## src/rtl/eco32_core_pkg.sv

```systemverilog
// eco32_core_pkg: constants and types shared by the eco32 core write-back unit.
//   - load size codes (BYTE/HALF/WORD)
//   - return FIFO depth and pointer width
//   - register-file geometry (count, address width, lane layout)
//   - the load-return record carried through the FIFO
package eco32_core_pkg;

  localparam int XLEN       = 32;
  localparam int NUM_LANES  = 4;
  localparam int LANE_W     = 8;
  localparam int NUM_REGS   = 32;
  localparam int REG_AW     = 5;
  localparam int FIFO_DEPTH = 4;
  localparam int FIFO_AW    = 2;
  localparam int FIFO_CW    = 3;

  typedef enum logic [1:0] {
    SZ_BYTE = 2'd0,
    SZ_HALF = 2'd1,
    SZ_WORD = 2'd2
  } size_e;

  // One memory return as queued in the FIFO; formatting happens at drain.
  typedef struct packed {
    logic [REG_AW-1:0] addr;
    logic [XLEN-1:0]   data;
    logic [1:0]        size;
    logic              sign;
    logic              ins;
    logic [1:0]        off;
  } ld_rsp_t;

  function automatic logic [NUM_REGS-1:0] reg_onehot(input logic [REG_AW-1:0] a);
    return {{(NUM_REGS-1){1'b0}}, 1'b1} << a;
  endfunction

endpackage

```

## src/rtl/eco32_core_wbu_lfmt.sv

```systemverilog
// eco32_core_wbu_lfmt: combinational load-return formatter.
//   in : m_data  raw aligned memory word
//        size    0 byte, 1 half, 2 word (3 treated as word)
//        sign    sign-extend byte/half in full-word mode
//        ins     lane-insert mode: replicate into lanes, partial byte enables
//        off     byte offset (half uses off[1])
//   out: f_data  value for the register-file write port
//        f_ben   byte-lane enables
module eco32_core_wbu_lfmt
  import eco32_core_pkg::*;
(
  input  logic [XLEN-1:0]      m_data,
  input  logic [1:0]           size,
  input  logic                 sign,
  input  logic                 ins,
  input  logic [1:0]           off,
  output logic [XLEN-1:0]      f_data,
  output logic [NUM_LANES-1:0] f_ben
);

  logic [NUM_LANES-1:0][LANE_W-1:0] lanes;
  logic [LANE_W-1:0]                byte_v;
  logic [2*LANE_W-1:0]              half_v;

  assign lanes  = m_data;
  assign byte_v = lanes[off];
  assign half_v = off[1] ? m_data[31:16] : m_data[15:0];

  always_comb begin
    f_data = m_data;
    f_ben  = '1;
    case (size)
      SZ_BYTE: begin
        if (ins) begin
          f_data = {NUM_LANES{byte_v}};
          f_ben  = 4'b0001 << off;
        end else begin
          f_data = {{(XLEN-LANE_W){sign & byte_v[LANE_W-1]}}, byte_v};
        end
      end
      SZ_HALF: begin
        if (ins) begin
          f_data = {2{half_v}};
          f_ben  = 4'b0011 << {off[1], 1'b0};
        end else begin
          f_data = {{(XLEN-2*LANE_W){sign & half_v[2*LANE_W-1]}}, half_v};
        end
      end
      default: ;
    endcase
  end

endmodule

```

## src/rtl/eco32_core_wbu_rfw.sv

```systemverilog
// eco32_core_wbu_rfw: write-back unit register-file write arbiter.
// Merges ALU results and formatted memory returns onto one registered
// register-file write port and tracks outstanding loads per register.
//   ALU side   : a_stb/a_ben/a_addr/a_data in, a_hold out (FIFO full)
//   load issue : l_stb/l_addr sets the busy bit of the destination
//   mem return : m_stb/m_addr/m_data/m_size/m_sign/m_ins/m_off in, m_rdy out;
//                queued in a 4-entry FIFO, drained whenever a_stb is low
//   write port : w_ena/w_ben/w_addr/w_data, registered
//   busy       : pending-load scoreboard, one bit per register
// Optional feature macro ECO32_RFW_BYPASS_EN adds byp_ena/byp_addr/byp_data,
// the pre-register write value, valid only for full-word writes.
module eco32_core_wbu_rfw
  import eco32_core_pkg::*;
(
  input  logic                 clk,
  input  logic                 rst_n,
  input  logic                 a_stb,
  input  logic [3:0]           a_ben,
  input  logic [4:0]           a_addr,
  input  logic [31:0]          a_data,
  output logic                 a_hold,
  input  logic                 l_stb,
  input  logic [4:0]           l_addr,
  input  logic                 m_stb,
  output logic                 m_rdy,
  input  logic [4:0]           m_addr,
  input  logic [31:0]          m_data,
  input  logic [1:0]           m_size,
  input  logic                 m_sign,
  input  logic                 m_ins,
  input  logic [1:0]           m_off,
  output logic                 w_ena,
  output logic [3:0]           w_ben,
  output logic [4:0]           w_addr,
  output logic [31:0]          w_data,
  output logic [31:0]          busy
`ifdef ECO32_RFW_BYPASS_EN
  ,
  output logic                 byp_ena,
  output logic [4:0]           byp_addr,
  output logic [31:0]          byp_data
`endif
);

  // return FIFO
  ld_rsp_t [FIFO_DEPTH-1:0] fifo_q, fifo_d;
  logic [FIFO_AW-1:0]       wr_ptr_q, wr_ptr_d, rd_ptr_q, rd_ptr_d;
  logic [FIFO_CW-1:0]       cnt_q, cnt_d;
  logic                     push, pop;
  ld_rsp_t                  head;

  // write port / scoreboard
  logic                 w_ena_q, w_ena_d;
  logic [3:0]           w_ben_q, w_ben_d;
  logic [REG_AW-1:0]    w_addr_q, w_addr_d;
  logic [XLEN-1:0]      w_data_q, w_data_d;
  logic [NUM_REGS-1:0]  busy_q, busy_d, busy_set, busy_clr;

  logic [XLEN-1:0]      f_data;
  logic [NUM_LANES-1:0] f_ben;

  assign m_rdy  = (cnt_q < FIFO_CW'(FIFO_DEPTH));
  assign a_hold = (cnt_q == FIFO_CW'(FIFO_DEPTH));
  assign push   = m_stb & m_rdy;
  // ALU owns the port whenever it presents; loads only fill the gaps.
  assign pop    = ~a_stb & (cnt_q != '0);
  assign head   = fifo_q[rd_ptr_q];

  eco32_core_wbu_lfmt u_lfmt (
    .m_data (head.data),
    .size   (head.size),
    .sign   (head.sign),
    .ins    (head.ins),
    .off    (head.off),
    .f_data (f_data),
    .f_ben  (f_ben)
  );

  always_comb begin
    fifo_d   = fifo_q;
    wr_ptr_d = wr_ptr_q;
    rd_ptr_d = rd_ptr_q;
    cnt_d    = cnt_q;
    if (push) begin
      fifo_d[wr_ptr_q] = '{addr: m_addr, data: m_data, size: m_size,
                           sign: m_sign, ins: m_ins, off: m_off};
      wr_ptr_d = wr_ptr_q + 1'b1;
    end
    if (pop) rd_ptr_d = rd_ptr_q + 1'b1;
    case ({push, pop})
      2'b10:   cnt_d = cnt_q + 1'b1;
      2'b01:   cnt_d = cnt_q - 1'b1;
      default: ;
    endcase
  end

  // Data fields hold their last value on idle cycles; only w_ena drops.
  // Writes to r0 are suppressed but still retire the load below.
  always_comb begin
    w_ena_d  = 1'b0;
    w_ben_d  = w_ben_q;
    w_addr_d = w_addr_q;
    w_data_d = w_data_q;
    if (a_stb) begin
      w_ena_d  = (a_addr != '0);
      w_ben_d  = a_ben;
      w_addr_d = a_addr;
      w_data_d = a_data;
    end else if (pop) begin
      w_ena_d  = (head.addr != '0);
      w_ben_d  = f_ben;
      w_addr_d = head.addr;
      w_data_d = f_data;
    end
  end

  // Set wins over clear so a reissued load to the same register stays busy.
  always_comb begin
    busy_set = '0;
    busy_clr = '0;
    if (l_stb && l_addr != '0) busy_set = reg_onehot(l_addr);
    if (pop)                   busy_clr = reg_onehot(head.addr);
    busy_d = (busy_q & ~busy_clr) | busy_set;
  end

  always_ff @(posedge clk or negedge rst_n) begin
    if (!rst_n) begin
      fifo_q   <= '0;
      wr_ptr_q <= '0;
      rd_ptr_q <= '0;
      cnt_q    <= '0;
      w_ena_q  <= 1'b0;
      w_ben_q  <= '0;
      w_addr_q <= '0;
      w_data_q <= '0;
      busy_q   <= '0;
    end else begin
      fifo_q   <= fifo_d;
      wr_ptr_q <= wr_ptr_d;
      rd_ptr_q <= rd_ptr_d;
      cnt_q    <= cnt_d;
      w_ena_q  <= w_ena_d;
      w_ben_q  <= w_ben_d;
      w_addr_q <= w_addr_d;
      w_data_q <= w_data_d;
      busy_q   <= busy_d;
    end
  end

  assign w_ena  = w_ena_q;
  assign w_ben  = w_ben_q;
  assign w_addr = w_addr_q;
  assign w_data = w_data_q;
  assign busy   = busy_q;

`ifdef ECO32_RFW_BYPASS_EN
  // Forwarding only makes sense for a complete register value.
  assign byp_ena  = w_ena_d & (w_ben_d == 4'hF);
  assign byp_addr = w_addr_d;
  assign byp_data = w_data_d;
`endif

endmodule

```

## config.mk

```make
export PLATFORM = asap7
export DESIGN_NAME = eco32_core_wbu_rfw
export DESIGN_NICKNAME = d
export VERILOG_FILES = /design/src/rtl/eco32_core_pkg.sv /design/src/rtl/eco32_core_wbu_lfmt.sv /design/src/rtl/eco32_core_wbu_rfw.sv
export SDC_FILE = /design/constraint.sdc
export NUM_CORES = 1
export LEC_CHECK = 0
export ABC_CLOCK_PERIOD_IN_PS = 249
export BUFFER_PORTS_ARGS = -buffer_cell BUFx2_ASAP7_75t_R
export CAP_MARGIN = 20
export CORE_ASPECT_RATIO = 1.2
export CORE_MARGIN = 1.2
export CORE_UTILIZATION = 50
export CORNER = BC
export DETAILED_ROUTE_END_ITERATION = 10
export PLACE_DENSITY_LB_ADDON = 0.25
export RECOVER_POWER = 100
export SLEW_MARGIN = 0
export SYNTH_ARGS = -nofsm -noshare
export SYNTH_HDL_FRONTEND = slang
export SYNTH_SLANG_ARGS = --single-unit
```

## constraint.sdc

```tcl
# times in ps, capacitances in fF
create_clock -name clk -period 249 [get_ports clk]
set_input_delay 0 -clock clk [delete_from_list [all_inputs] [get_ports clk]]
set_output_delay 0 -clock clk [all_outputs]
set_load 5 [all_outputs]
```

==> flow_summary.yaml, run 1 <==
layout:
  seq_area_um2: 95.91
  layout-drive-gt1-share_pct: 43.78
  final_util_pct: 68.32
  synthToLayoutAreaGrowth_pct: 34.77
  nFillCells: 1983
  num_antenna_cells: 0
  multiInputGateArea_um2: 93.33
  num-nets-final: 2433
routing:
  wl_mm: 5.469
  antenna_left: 0
  drc: 0
  drtPass1Iterations: 4
  wire_per_inst_um: 2.181
  vias: 17430
  vias_per_cell: 6.948
  drtIter0Drc: 441
flow_run:
  max_cap_violations: 0
grt:
  grt_use_total_pct: 12.44
  grt_pass1_wl_mm: 8.217
  grt_max_degree: 63
  grt_overflow: 0
  grt_pass1_vias: 15300
timing:
  fmax_mhz: 3800
  clock_skew_ps: 5.936
  period_needed_ps: 263.2
  setup_viol: 46
  rsz0062_at_grt: "yes"
  worst_pin_slew_ps: 242.4
  whs_ps: 1.948
  slew_violations: 0
  worst_slack_ps: -14.19
  hold_viol: 0
  fin_crit_sh_pct: 105.7
  slew_headroom_pct: 24.25
cts:
  clk_path_buf_depth: 3
  clock_sinks: 253
  cts.reportedPaths.clkPinSlew_ps: 15
  cts_buffers: 14
  h-tree-depth: 1
  cts_tree: "done"
  root_buffer: "BUFx8"
  clkLatencyLatePin_ps: 64
power:
  p_sw_share_pct: 39.14
  switchingPower_mw: 4.460
  ir_worst_vdd_v: 0.01379
  p_per_area_nw_per_um2: 41650
  pwr-share-seq_pct: 28.5
  intPower_mw: 6.934
  clkPwrFrac_pct: 10.0
  pwr-share-comb_pct: 61.4
  p_leak_nw: 136.6
synth:
  yosys.area_share.simple_pct: 19.33
  syn-cell-area_um2: 203.0
  netlist_instances: 1442
  yosys_warnings: 1
  syn_area_per_cell_um2: 0.1408
  async_flop_share_pct: 100.0
  synthTopCellsByArea: "DFFASRHQNx1 (47%), AO21x1 (11%), NOR2x1 (6.9%)"
  synth_comb_area_leader: "compound AO/OA/AOI/OAI gates"
  yosysSeqAreaShare_pct: 47.25
  synth_compound_gate_area_share_pct: 25.73
  synth_common_cells: "DFFASRHQNx1 (253), AO21x1 (245), NOR2x1 (160), INVx1 (150), NAND2x1 (83)"
  synth_fa_ha_area_share_pct: 0
  synth_cell_types: 34
  yosysMostFrequentCell: "DFFASRHQNx1"
  synth_top_area_share_pct: 47.25
  synth_xor_area_share_pct: 0.5531
  yosysTopAreaCell: "DFFASRHQNx1"
  ys_ff_latch: 253
  ys.flop_type: "DFFASRHQNx1"
die:
  die-area_um2: 508.8
  start_util_pct: 50.70
  pin_count: 170
  die_x_um: 20.79
  core_area_um2: 400.4
  die_h_um: 24.47
  rows: 81
worst_setup_path:
  path_class: "flop to flop"
  required_ps: 306
  arrival_ps: 320
  start_kind: "flop"
  worst_setup_path_end_kind: "flop"
  path_max_fanout: 30
outcome:
  outcome: "finished with violations"
  violations: "negative setup slack"
place:
  dp_worst_setup_slack_ps: -9.809
  gp_congestion: 0.6030
  dpl.hpwl_mm: 3.650
  io_buffers: 169
min_path:
  min_path_type: "primary input to flop"
final cells by class:
cell class              instances  share of cell area, %
well taps                     162                  1.727
clock buffers                  21                  1.967
multi-input cells             940                  34.12
repair buffers                725                  20.44
tie cells                     253                  4.046
clock inverters                 2                 0.1652
inverters                     152                  2.473
flip-flops and latches        253                  35.06
cell usage in the layout (no fill, tap or decap), drive strengths merged:
cell type / n
TIEHI: 253
AO22: 15
XOR2: 2
DFFASRHQN: 253
AND3: 30
OA222: 3
AO32: 14
AO21: 245
OR2: 42
AOI211: 2
OR3: 21
CKINVDC: 1
NOR2: 160
OR4: 29
AO221: 21
OA21: 62
AND4: 12
INV: 153
OAI21: 24
OA211: 61
OR5: 5
AND2: 59
OAI22: 4
XNOR2: 5
OA22: 8
NAND2: 83
AO211: 6
AOI21: 14
AO222: 13
BUF: 746
cells by family (layout without fill, tap and decap cells):
kind of cell | Yosys count | in the layout
AO/OA/AOI/OAI | 491 | 492
XOR/XNOR | 7 | 7
AND/OR/NAND/NOR | 440 | 441
other | 1 | 253
flip-flops | 253 | 253
buffers and inverters | 250 | 900
metal layers:
metal  track usage [%]  routed length [um]  up-vias
M7                   0                   0        -
M6                   0                   0        0
M5               2.655                 183        0
M4               1.993                 711      119
M3               25.97                2708     1469
M2               30.08                1865     9361
M1                   -                   -     6477
state kept, by name, summed over array words and instances, names as in the netlist:
signal and flops:
w_ben 4, w_addr 5, cnt_q 3, w_ena 1, wr_ptr_q 2, busy 32, w_data 32, rd_ptr_q 2
fifo_q 172
power by group through the flow:
stage,combinational [mW],sequential [mW],clock (mW)
floorplan,5.12,3.22,0
global placement,6.37,3.27,0
detailed placement,6.42,3.28,0
CTS,6.78,3.24,1.14
global route,7.24,3.29,1.19
finish,7.00,3.25,1.14
what timing repair did:
item / CTS / global route
hold buffers: 411 / 40
endpoints found under the setup margin: 34 / 56
hold endpoints to repair: 391 / 21
gates cloned: 0 / 3
gates resized for setup: 7 / 21
setup buffers: 1 / 8
pin swaps: 0 / 5
per-stage QoR:
step / power [mW] / instances / setup TNS [ps] / area [um^2]
final: 11.39 / 2508 / -306.8 / 273.5
after floorplan: 8.342 / 1694 / 0 / 214.3
after detailed placement: 9.697 / 2022 / -101.7 / 233.5
after CTS: 11.17 / 2457 / -109.2 / 269.8
after global placement: 9.644 / 2022 / -62.65 / 233.5
after global routing: 11.71 / 2508 / -740.4 / 273.5
critical path: stages, from the launching register on:
cell         delay, ps
DFFASRHQNx1         51
BUFx6f              23
OA211x2             41
OR2x2               21
BUFx6f              16
AND3x4              21
OA21x2              17
OR5x1               32
AO22x2              20
final timing paths:
kind | end | start | slack [ps] | depth (start not counted)
worst min register to register | busy[31] | busy[31] | 39 | 1
min in group asynchronous | fifo_q[52] | rst_n | 23 | 6
worst max register to register | w_data[13] | rd_ptr_q[1] | -14 | 8
worst min-delay path | fifo_q[29] | m_data[23] | 2 | 6
worst max-delay path | w_data[13] | rd_ptr_q[1] | -14 | 8
max in group asynchronous | fifo_q[171] | rst_n | 146 | 6
No activity file was read; power rests on OpenSTA's default activity.
==> run 2: changes to the inputs <==
- ABC_CLOCK_PERIOD_IN_PS: 249 -> 243
- clock period: 249 -> 243 ps (I/O delays scaled with it)
==> run 2 against run 1 <==
The run ends with negative hold slack, negative setup slack unresolved. Clock-buffer cell count is 1 lower. Cell count is 0.44% lower. Critical endpoint is now w_data[19]. Non-clock buffer count is 8 lower. Sequential power is 2% higher. Routed wire length is 0.77% higher.
==> flow_summary.yaml, run 2 (synthesis gave the netlist of run 1 again) <==
worst_setup_path:
  slowest_delay_ps: 46
  path_class: "flop to flop"
  r2r-start: "rd_ptr_q[0]"
  cpMaxStageDelayCell: "DFFASRHQNx1"
  start_kind: "flop"
  ff2ff_setup_slack_ps: -21
  worst_setup_path_end_kind: "flop"
  cp_cell_sequence: "BUFx6f, BUFx24, NAND2x1, OA211x2, OR4x1, OA21x2, AO222x2, OR4x1, OA21x2"
  arrival_ps: 322
  worstReg2RegEnd: "w_data[19]"
  required_ps: 301
  path_max_fanout: 43
  rr_worst_depth: 9
timing:
  setup_viol: 56
  clock_skew_ps: 7.431
  slew_headroom_pct: 35.11
  worst_pin_slew_ps: 207.7
  slew_violations: 0
  fin_crit_sh_pct: 108.6
  whs_ps: -0.8167
  hold_viol: 2
  fmax_mhz: 3789
  rsz0062_at_grt: "yes"
  worst_slack_ps: -20.94
  period_needed_ps: 263.9
layout:
  instances_no_fill: 2497
  nFillCells: 1945
  layout_commonest_cell: "BUFx2"
  num_antenna_cells: 0
  num-nets-final: 2423
  final_cell_mix: "BUFx2 (628), DFFASRHQNx1 (253), TIEHIx1 (253)"
  layout-drive-gt1-share_pct: 43.64
  multiInputGateArea_um2: 93.63
  synthToLayoutAreaGrowth_pct: 34.44
  top_register: "fifo_q"
  seq_area_um2: 95.91
  largest_register_ffs: 172
cts:
  h-tree-depth: 1
  clock_sinks: 253
  root_buffer: "BUFx8"
  clkLatencyLatePin_ps: 65
  cts.reportedPaths.clkPinSlew_ps: 18
  clk_path_buf_depth: 3
  cts_tree: "done"
  cts_buffers: 14
place:
  dp_worst_setup_slack_ps: -10.80
  dpl.hpwl_mm: 3.643
  dp_cells: 2023
  io_buffers: 169
  gp_congestion: 0.6129
routing:
  drtIter0Drc: 463
  wire_per_inst_um: 2.207
  wl_m4_um: 682
  drc: 0
  drtPass1Iterations: 6
  wl_m2_mm: 1.897
  vias_per_cell: 7.021
  wl_m3_mm: 2.777
  vias: 17530
  antenna_left: 0
  wl_mm: 5.511
power:
  switchingPower_mw: 4.560
  clkPwrFrac_pct: 10.0
  p_per_area_nw_per_um2: 42760
  ir_worst_vdd_v: 0.01225
  pwr-share-seq_pct: 28.4
  p_sw_share_pct: 39.09
  intPower_mw: 7.107
  totalPowerFinal_mw: 11.67
  pwr-share-comb_pct: 61.5
  p_leak_nw: 137.0
min_path:
  whs_path_depth: 6
  hold_start: "m_data[2]"
  whs_endpoint: "fifo_q[137]"
  min_path_type: "primary input to flop"
grt:
  grt_use_total_pct: 12.64
  grt_pass1_wl_mm: 8.398
  grt_pass1_vias: 15530
  grt_max_degree: 60
  grt_overflow: 0
die:
  rows: 81
  die_x_um: 20.79
  die-area_um2: 508.8
  core_area_um2: 400.4
  die_h_um: 24.47
  pin_count: 170
  start_util_pct: 50.70
outcome:
  outcome: "finished with violations"
  violations: "negative hold slack, negative setup slack"
flow_run:
  max_cap_violations: 0
[run 2: layout make-up]
cell class,count,area share [%]
timing repair buffer,717,20.24
multi-input combinational,938,34.31
clock buffer,20,1.988
tap,162,1.731
tie,253,4.055
sequential,253,35.15
clock inverter,2,0.06412
inverter,152,2.463
[run 2: power by group through the flow]
stage / Combinational [mW] / Clock (mW) / Sequential [mW]
after CTS: 7.04 / 1.17 / 3.31
after floorplan: 5.28 / 0 / 3.30
after detailed placement: 6.58 / 0 / 3.35
after global routing: 7.41 / 1.21 / 3.36
after global placement: 6.53 / 0 / 3.34
final: 7.18 / 1.17 / 3.32
[run 2: metrics by stage]
stage	cell area [um^2]	TNS (ps)	utilization, %
after detailed placement	233.7	-235.4	58.37
after global placement	233.7	-185.8	58.37
after CTS	270.9	-285.5	67.67
after global routing	272.9	-765.4	68.16
final	272.9	-556.6	68.16
after floorplan	214.8	-52.42	-
[run 2: worst max-delay path: cells and delay by family, from the launching register on]
family,cells,cell delay [ps]
compound gates,4,91
buf+inv,2,42
flops,1,46
simple gates,3,63
[run 2: worst max-delay path by stage]
stage	from	to	slack, ps	cells past startpoint
floorplan	rd_ptr_q[0]	w_data[11]	-5	10
global placement	rd_ptr_q[0]	w_data[25]	-9	9
detailed placement	rd_ptr_q[0]	w_data[10]	-11	10
CTS	rd_ptr_q[0]	w_data[10]	-13	10
global route	rd_ptr_q[0]	w_data[25]	-23	9
finish	rd_ptr_q[0]	w_data[19]	-21	9
[run 2: layer usage]
layer | share of wire, % | track usage, %
M3 | 50 | 26.77
M4 | 12 | 1.947
M5 | 2.7 | 2.424
M6 | 0.036 | 0
M7 | 0 | 0
M2 | 34 | 30.45
[run 2: timing repair]
action	in CTS	in global routing
cloned	3	0
setup buffers	5	3
endpoints found under the hold margin	327	17
gates resized for setup	25	5
pin swaps	8	1
hold buffers	411	30
endpoints found under the setup margin	54	60
